==> config.mk <==
export PLATFORM = ihp-sg13g2
export DESIGN_NAME = mux8_rr_arbiter
export DESIGN_NICKNAME = d
export VERILOG_FILES = /design/src/rtl/mux8_rr_arbiter.sv
export SDC_FILE = /design/constraint.sdc
export NUM_CORES = 1
export LEC_CHECK = 0
export ABC_AREA = 1
export BUFFER_PORTS_ARGS = -buffer_cell sg13g2_buf_2
export CORE_UTILIZATION = 25
export DETAILED_ROUTE_END_ITERATION = 7
export SLEW_MARGIN = 10
export SYNTH_ARGS = -nofsm -noshare
export SYNTH_HDL_FRONTEND = slang
export SYNTH_SLANG_ARGS = --single-unit
==> constraint.sdc <==
create_clock -name clk -period 1.82 [get_ports clk]
set_clock_uncertainty 0.05 [all_clocks]
set_input_delay 0.182 -clock clk [delete_from_list [all_inputs] [get_ports clk]]
set_output_delay 0.182 -clock clk [all_outputs]
set_load 0.03 [all_outputs]
==> src/rtl/mux8_rr_arbiter.sv <==
// Round-robin arbiter for a shared 8:1 one-bit mux: grants one requester at a time,
// drives the mux select and forwards the selected data bit with a valid flag.
module mux8_rr_arbiter #(
    parameter int NUM_REQ  = 8,
    parameter int MAX_HOLD = 4
) (
    input  logic               clk,
    input  logic               rst_n,
    input  logic [NUM_REQ-1:0] req,
    input  logic [NUM_REQ-1:0] d,
    output logic [NUM_REQ-1:0] gnt,
    output logic [2:0]         sel,
    output logic               y,
    output logic               y_valid
);

    localparam logic [0:0] IDLE  = 1'b0;
    localparam logic [0:0] GRANT = 1'b1;
    localparam logic [7:0] HOLD_MAX = 8'(MAX_HOLD);

    logic [0:0]         state_q, state_d;
    logic [NUM_REQ-1:0] gnt_q, gnt_d;
    logic [2:0]         sel_q, sel_d;
    logic [2:0]         ptr_q, ptr_d;
    logic [7:0]         hold_q, hold_d;

    logic [NUM_REQ-1:0] others;
    logic [2:0]         next_owner;
    logic [2:0]         idle_winner;

    // First set bit of v, scanning start, start+1, ... with wrap from 7 to 0.
    function automatic logic [2:0] pick(input logic [NUM_REQ-1:0] v, input logic [2:0] start);
        logic [2:0] idx;
        logic       found;
        pick  = start;
        found = 1'b0;
        for (int k = 0; k < NUM_REQ; k++) begin
            idx = start + 3'(k);
            if (!found && v[idx]) begin
                pick  = idx;
                found = 1'b1;
            end
        end
    endfunction

    assign others      = req & ~gnt_q;
    assign next_owner  = pick(others, sel_q + 3'd1);
    assign idle_winner = pick(req, ptr_q);

    always_comb begin
        state_d = state_q;
        gnt_d   = gnt_q;
        sel_d   = sel_q;
        ptr_d   = ptr_q;
        hold_d  = hold_q;
        case (state_q)
            IDLE: begin
                if (req != '0) begin
                    gnt_d   = NUM_REQ'(1) << idle_winner;
                    sel_d   = idle_winner;
                    hold_d  = 8'd1;
                    state_d = GRANT;
                end
            end
            default: begin
                // Release and tenure expiry both hand over starting just past the owner.
                if (!req[sel_q] || (hold_q >= HOLD_MAX && others != '0)) begin
                    ptr_d = sel_q + 3'd1;
                    if (others != '0) begin
                        gnt_d  = NUM_REQ'(1) << next_owner;
                        sel_d  = next_owner;
                        hold_d = 8'd1;
                    end else begin
                        gnt_d   = '0;
                        sel_d   = 3'd0;
                        hold_d  = 8'd0;
                        state_d = IDLE;
                    end
                end else if (hold_q < HOLD_MAX) begin
                    hold_d = hold_q + 8'd1;
                end
            end
        endcase
    end

    always_ff @(posedge clk or negedge rst_n) begin
        if (!rst_n) begin
            state_q <= IDLE;
            gnt_q   <= '0;
            sel_q   <= 3'd0;
            ptr_q   <= 3'd0;
            hold_q  <= 8'd0;
        end else begin
            state_q <= state_d;
            gnt_q   <= gnt_d;
            sel_q   <= sel_d;
            ptr_q   <= ptr_d;
            hold_q  <= hold_d;
        end
    end

    assign gnt     = gnt_q;
    assign sel     = sel_q;
    assign y_valid = |gnt_q;
    assign y       = y_valid ? d[sel_q] : 1'b0;

endmodule
==> results of run 1 <==
-- kinds of logic after synthesis --
group	Yosys count	share of synthesized area
AO/OA/AOI/OAI	49	0.0945
XOR/XNOR	7	0.0199
buffers and inverters	64	0.100
flip-flops	23	0.221
AND/OR/NAND/NOR	357	0.565
-- metal layers --
layer / vias to the layer above / GRT usage / share of wire
Metal5: - / 0 / 0.00061
Metal4: 2 / 0 / 0.018
Metal3: 51 / 0.0997 / 0.49
Metal2: 1553 / 0.120 / 0.49
Metal1: 1993 / - / -
-- area by class of cell --
type,instances,area [um2]
flip-flops and latches,23,1130
clock buffers,5,118
multi-input cells,413,3760
inverters,50,307
repair buffers,199,1650
clock inverters,1,5.44
fillers,1427,13000
-- sequential cells by signal, summed over array words and instances (netlist names) --
register and count:
gnt 8, hold_q 8, ptr_q 3, sel 3, state_q 1
-- synthesized netlist by cell type (6+ instances only) --
cell type  count
a21oi_1       27
nand2_1      162
nor3_1         7
nand3_1       70
xnor2_1        6
nor2_2         8
nor2_1        68
nand2b_1       7
nand2_2       13
nor2b_1       11
inv_1         43
dfrbpq_1      23
o21ai_1       11
-- stage by stage --
| step | instance area [um2] | hold slack (ns) |
|---|---|---|
| CTS | 6580 | 0.188 |
| global placement | 6300 | 0.216 |
| detailed placement | 6300 | 0.218 |
| global route | 6970 | 0.190 |
| finish | 6970 | 0.194 |
| floorplan | 5110 | 0.205 |
-- path summary, 6_finish.rpt --
check,startpoint,endpoint,slack [ns],depth (start not counted)
setup reg to reg,sel[0],gnt[3],-0.08,17
setup / recovery,sel[0],gnt[3],-0.08,17
hold reg to reg,hold_q[5],hold_q[5],0.23,1
hold / removal,rst_n,gnt[4],0.19,1
max in group asynchronous,rst_n,sel[2],1.22,2
min in group clk,hold_q[5],hold_q[5],0.23,1
-- timing repair --
item,4_1_cts,5_1_grt
pin swaps,14,51
setup buffers,12,10
hold endpoints to repair,0,0
resized for setup,18,70
setup endpoints to repair,11,11
==> out/results.ini, run 1 <==
[clock_tree]
cts_made_buffers = 5
clock-sinks = 23
cts_tree = done
max-clock-path-buffers = 2
insertion_delay_ns = 0.14
hold_buffers = 0
cts.clk_slew.worst_paths_ns = 0.03
htreeDepth = 2
cts-root-buf = buf_8

[job]
max-cap-violations = 0

[timing]
fin_crit_sh = 1.04
layout_setup_ws_ns = -0.0774
fmax_ghz = 0.527
worst_slew_pin_slew_ns = 0.318
finalHoldViolCount = 0
setup_viol = 9
fin_setup_tns_ns = -0.468
drv_fanout = 0
rsz0062_at_grt = true
period_needed_ns = 1.90
drv_slew = 0
slew_headroom = 0.873

[synthesis]
synthDistinctLibCells = 28
netlist_area_mm2 = 0.00511
yosys.area.top_type = nand2_1
yosysWarnings = 1
ys.flop_type = dfrbpq_1
avgSynthCellArea_um2 = 10.2
yosysTopAreaCellShare = 0.230
syn_inst = 500
synth_seq_cells = 23
syn_nets = 518
ys_seq_area_frac = 0.221
synth_area_leaders = nand2_1, dfrbpq_1, nand3_1, nor2_1, a21oi_1

[floorplanning]
core_mm2 = 0.0199
io_pins = 31
die_h_um = 178
tapCellCount = 0
dieArea_mm2 = 0.0317
start_util = 0.256
die_w_um = 178
rows = 37

[worst_setup_path]
required_ns = 1.80
critical_path.cell_chain = buf_8, nand3_1, nand3_1, nand2_2, o21ai_1, inv_1, nor3_2, nor2_1, nand2_1, nand2_1, nand2_2, nand2_2, nand2_2, nand3_1, nor2b_1, nor2_2, nor2b_2
crit_arrival_ns = 1.88
slowest_delay_ns = 0.27
cpLargestDelayFamily = simple AND/OR/NAND/NOR gates
cpMostUsedCell = nand2_2
path_class = flop to flop
cp.buffers_inverters = 2
cpMaxStageDelayCell = dfrbpq_2
cp-end-kind = flop
crit_path_max_fanout = 7
start_kind = flop

[place]
pre_cts_ws_ns = -0.0899
gp_congestion = 0.476
hpwl_um = 10500
portBuffers = 30
placed_cells = 663

[global_routing]
antenna_found_initial = 0
grt.overflow.total = 0
grt_pass1_wl_um = 20300
grt_max_degree = 9
grt_pass1_vias = 3564
grt_util_all_layers = 0.0547

[routing]
drt-total-wl_um = 13000
drt-metal2-wl_um = 6420
detail-route-antenna-nets = 0
drcViolationCount = 0
wl_metal3_um = 6380
vias = 3599
dr.pass1.iters = 5
vias_per_cell = 5.21
avgRoutedWirePerCell_um = 18.9
drt_iter0_drc = 128
wl_metal4_um = 232

[layout]
area_delta_synth_final_pct = 36.4
final_cells = 691
final_cell_mix = buf_1, nand2_1, nand3_1, nand2_2, nor2_1
final_common_cell = buf_1
num_antenna_cells = 0
fin_nets = 710
fin_util = 0.349
drive_gt1_frac = 0.243

[hold_path]
hold_path.class = input pin to async pin

[run_status]
status = finished with violations
violations = negative setup slack

Power of run 1 is not shown: default switching activity piles up to over one toggle a cycle in this logic, so the estimate is an artifact.
==> run 2: changes to the inputs <==
Settings changed: CORE_UTILIZATION 25 to 36.
==> run 2 against run 1 <==
The run still ends with negative setup slack unresolved. Via count increased by 4.3%. Die area decreased by 25%. Flip-flop and latch count is the same. Wire length grew 1.4%. First-iteration DRC count rose to 2.6 times the previous value. Setup slack worse by 0.081 ns. Count of clock-buffer cells in the layout up 1. Hold slack lost 0.018 ns. Critical path depth increased by 2. Final area is 5.5% lower. Global-route usage rose by 2.0 points. Cell count decreased by 3.6%.
==> out/results.ini, run 2 (synthesis gave the netlist of run 1 again) <==
[floorplanning]
dieArea_mm2 = 0.0237  ; -25%
start_util = 0.368  ; +0.111
tapCellCount = 0  ; unchanged
die_w_um = 154  ; -13%
die_h_um = 154  ; -13%
io_pins = 31  ; unchanged
core_mm2 = 0.0139  ; -30%
rows = 31  ; -16%

[clock_tree]
max-clock-path-buffers = 2  ; unchanged
cts-root-buf = buf_4
cts_made_buffers = 5  ; unchanged
hold_buffers = 0  ; unchanged
cts_tree = done
clock-sinks = 23  ; unchanged
htreeDepth = 2  ; unchanged
insertion_delay_ns = 0.19  ; +0.05 ns
cts.clk_slew.worst_paths_ns = 0.05  ; +0.02 ns

[global_routing]
antenna_found_initial = 0  ; unchanged
grt_util_all_layers = 0.0742  ; +0.0196
grt.overflow.total = 0  ; unchanged
grt_pass1_vias = 3562  ; -0.056%
grt_pass1_wl_um = 21000  ; +3.3%
grt_max_degree = 9  ; unchanged

[timing]
fin_setup_tns_ns = -1.41  ; -0.940 ns
setup_viol = 11  ; +2
drv_fanout = 0  ; unchanged
worst_slew_pin_slew_ns = 0.237  ; -0.0806 ns
fin_crit_sh = 1.09  ; +0.0446
finalHoldViolCount = 0  ; unchanged
slew_headroom = 0.905  ; +0.0322
fmax_ghz = 0.505  ; -4.1%
rsz0062_at_grt = true
layout_setup_ws_ns = -0.159  ; -0.0812 ns
drv_slew = 0  ; unchanged
period_needed_ns = 1.98  ; +0.0812 ns

[worst_setup_path]
cpMaxStageDelayCell = dfrbpq_2
r2r_cells = 19  ; +2
r2r-start = ptr_q[0]
cpMostUsedCell = nor2_2
setup.worst_path.start = ptr_q[0]
crit_path_max_fanout = 6  ; -1
required_ns = 1.84  ; +0.04 ns
slowest_delay_ns = 0.25  ; -0.02 ns
start_kind = flop
path_class = flop to flop
cp-end-kind = flop
crit_arrival_ns = 2.00  ; +0.12 ns
critical_path.cell_chain = buf_1, xnor2_1, nand2_1, nand2_2, nor2_2, nor2_2, nand3_1, nor2_2, nand3_1, buf_2, inv_4, nor2_2, nand2_2, nand3_1, inv_2, nand2_2, nand2_2, nor2_2, nor2b_2

[layout]
final_cell_mix = nand2_1, buf_1, nand3_1, nor2_1, buf_2
num_antenna_cells = 0  ; unchanged
final_common_cell = nand2_1
drive_gt1_frac = 0.225  ; -0.0179
fin_nets = 684  ; -3.7%
area_delta_synth_final_pct = 29.0

[routing]
vias = 3755  ; +4.3%
vias_per_cell = 5.64  ; +8.3%
avgRoutedWirePerCell_um = 19.9  ; +5.2%
drt_iter0_drc = 332  ; +160%
drcViolationCount = 0  ; unchanged
detail-route-antenna-nets = 0  ; unchanged
dr.pass1.iters = 7  ; +2
drt-total-wl_um = 13200  ; +1.4%

[place]
portBuffers = 30  ; unchanged
hpwl_um = 10500  ; +0.14%
gp_congestion = 0.474  ; -0.59%

[hold_path]
hold_path.class = input pin to async pin

[job]
max-cap-violations = 0  ; unchanged

[run_status]
status = finished with violations
violations = negative setup slack

## run 2: worst max-delay path: cells and delay by family, from the launching register on
kind                   cells  cell delay [ns]
AND/OR/NAND/NOR           14             1.04
buffers and inverters      4             0.35
flip-flops                 1             0.25
XOR/XNOR                   1             0.18
## run 2: layout make-up
type | instances | area [um2]
clock buffer | 6 | 79.8
clock inverter | 1 | 5.44
fill | 903 | 7310
inverter | 50 | 299
multi-input combinational | 413 | 3680
sequential | 23 | 1130
timing repair buffer | 173 | 1390
## run 2: metal layers
metal / global-route usage / wire length [um]
Metal2: 0.199 / 7010
Metal4: 0.00386 / 1020
Metal3: 0.106 / 5180
Metal5: 0 / 15
## run 2: repair_timing
action,4_1_cts,5_1_grt
hold endpoints to repair,0,0
pin swaps,17,21
setup endpoints to repair,11,12
setup buffers,14,15
gates resized for setup,43,26
## run 2: stage by stage
| step | hold slack [ns] | cell area (um2) | utilization | std cells | worst slack, ns |
|---|---|---|---|---|---|
| 2_1_floorplan | 0.205 | 5110 | - | 500 | 0.0371 |
| 3_3_place_gp | 0.216 | 6030 | 0.434 | 630 | -0.0559 |
| 3_5_place_dp | 0.218 | 6030 | 0.434 | 630 | -0.113 |
| 4_1_cts | 0.167 | 6390 | 0.460 | 651 | -0.0267 |
| 5_1_grt | 0.159 | 6590 | 0.474 | 666 | -0.297 |
| 6_report | 0.176 | 6590 | 0.474 | 666 | -0.159 |
## run 2: worst paths after layout
path                        endpoint  slack, ns
setup / recovery              gnt[7]      -0.16
hold / removal             hold_q[7]       0.18
setup reg to reg              gnt[7]      -0.16
hold reg to reg            hold_q[6]       0.23
max in group asynchronous     sel[1]       1.14
min in group clk           hold_q[6]       0.23
Power of run 2 is left out for the same reason.
==> run 3: changes to the inputs <==
Settings changed: REMOVE_ABC_BUFFERS set to 1.
==> run 3 against run 2 <==
The flow still finishes with violations (negative setup slack). Fmax up 2.7%. Setup slack better by 0.052 ns. Non-clock buffer count grew 15. Flip-flop and latch count stayed put. Critical path depth is 1 lower. Highest routed layer unchanged.
==> out/results.ini, run 3 (synthesis gave the netlist of run 1 again) <==
[layout]
area_delta_synth_final_pct = 33.6
num_antenna_cells = 0  ; unchanged
final_cells = 680  ; +2.1%
fin_nets = 699  ; +2.2%
final_common_cell = buf_1
final_cell_mix = buf_1, nand2_1, nand3_1, nand2_2
drive_gt1_frac = 0.256  ; +0.0307

[floorplanning]
core_mm2 = 0.0139  ; unchanged
start_util = 0.368  ; unchanged
die_w_um = 154  ; unchanged
rows = 31  ; unchanged
tapCellCount = 0  ; unchanged
die_h_um = 154  ; unchanged
io_pins = 31  ; unchanged
dieArea_mm2 = 0.0237  ; unchanged

[timing]
fin_crit_sh = 1.06  ; -0.0285
layout_setup_ws_ns = -0.107  ; +0.0518 ns
finalHoldViolCount = 0  ; unchanged
fin_setup_tns_ns = -0.863  ; +0.545 ns
drv_fanout = 0  ; unchanged
fmax_ghz = 0.519  ; +2.7%
rsz0062_at_grt = true
worst_slew_pin_slew_ns = 0.235  ; -0.00203 ns
drv_slew = 0  ; unchanged
slew_headroom = 0.906  ; about the same
period_needed_ns = 1.93  ; -0.0518 ns
setup_viol = 11  ; unchanged

[routing]
drt_iter0_drc = 276  ; -17%
vias_per_cell = 5.68  ; +0.71%
vias = 3861  ; +2.8%
avgRoutedWirePerCell_um = 20.0  ; +0.96%
detail-route-antenna-nets = 0  ; unchanged
drt-total-wl_um = 13600  ; +3.1%
drcViolationCount = 0  ; unchanged
dr.pass1.iters = 5  ; -2

[job]
max-cap-violations = 0  ; unchanged

[run_status]
violations = negative setup slack
status = finished with violations

[worst_setup_path]
crit_arrival_ns = 1.95  ; -0.05 ns
cp-end-kind = flop
crit_path_max_fanout = 6  ; unchanged
required_ns = 1.84  ; about the same
reg2reg_slack_ns = -0.11  ; +0.05 ns
path_class = flop to flop
start_kind = flop

[global_routing]
metal3_usage = 0.106  ; +0.000147
grt_util_all_layers = 0.0761  ; +0.00185
grt.overflow.total = 0  ; unchanged
grt-busiest-layer = Metal2
antenna_found_initial = 0  ; unchanged
grt_pass1_wl_um = 21400  ; +1.8%
grt_use_metal4 = 0.00251  ; -0.00135
grt_max_degree = 9  ; unchanged
grt_pass1_vias = 3611  ; +1.4%
grt.metal2_usage = 0.209  ; +0.00966

[clock_tree]
insertion_delay_ns = 0.19  ; about the same
clock-sinks = 23  ; unchanged
cts-root-buf = buf_4
cts.clk_slew.worst_paths_ns = 0.05  ; about the same
htreeDepth = 2  ; unchanged
cts_made_buffers = 5  ; unchanged
max-clock-path-buffers = 2  ; unchanged
cts_tree = done

[place]
placed_cells = 642  ; +1.9%
hpwl_um = 10900  ; +3.3%
portBuffers = 30  ; unchanged
gp_congestion = 0.497  ; +4.9%

[hold_path]
hold_path.class = input pin to async pin

-- run 3: cell types whose count changed in the layout (fill, tap and decap cells not counted), moves of 4 or more --
cell,change
a21oi_1,-4
nand2_1,-10
nor2_2,+4
nor2_1,-4
nand2_2,+10
a21oi_2,+4
buf_1,+10
-- run 3: final cells by class --
class	count	area, um2
Clock buffer	5	72.6
Clock inverter	1	5.44
Fill cell	925	7070
Inverter	50	314
Multi-Input combinational cell	413	3750
Sequential cell	23	1130
Timing Repair Buffer	188	1550
-- run 3: path summary, 6_finish.rpt --
kind	from	to	cells after the start
worst max-delay path	ptr_q[0]	gnt[7]	18
worst min register to register	hold_q[5]	hold_q[5]	1
min in group clk	hold_q[5]	hold_q[5]	1
worst max register to register	ptr_q[0]	gnt[7]	18
max in group asynchronous	rst_n	sel[2]	3
worst min-delay path	rst_n	hold_q[7]	1
-- run 3: worst max-delay path, stage by stage, from the launching register on --
cell and delay [ns]:
dfrbpq_2 0.20, buf_8 0.09, xor2_1 0.10, buf_2 0.12, o21ai_1 0.18, nor2_2 0.09
nor2_2 0.07, nand2_2 0.08, nor2_2 0.10, nand3_1 0.09, buf_2 0.12, inv_4 0.04
buf_2 0.07, nand2_2 0.10, a21oi_2 0.12, nand2_2 0.08, nand2_2 0.04, nor2_2 0.04
nor2b_2 0.04
-- run 3: through the flow --
step           cell area, um2  utilization  setup WS [ns]  hold WS, ns
2_1_floorplan            4890            -         -0.176        0.205
3_3_place_gp             6120        0.441        -0.0787        0.216
3_5_place_dp             6120        0.441         -0.125        0.218
4_1_cts                  6490        0.467        -0.0272        0.153
5_1_grt                  6830        0.491         -0.263        0.147
6_report                 6830        0.491         -0.107        0.157
-- run 3: per-layer routing --
layer	up-vias	wire length, um
Metal2	1728	7570
Metal3	144	5190
Metal5	-	16
Metal1	1984	-
Metal4	5	853
-- run 3: what timing repair did --
action,in CTS,in global routing
hold buffers,0,0
setup buffers,16,18
pin swaps,28,37
endpoints found under the setup margin,11,13
gates resized for setup,48,48
Power of run 3 is left out for the same reason.
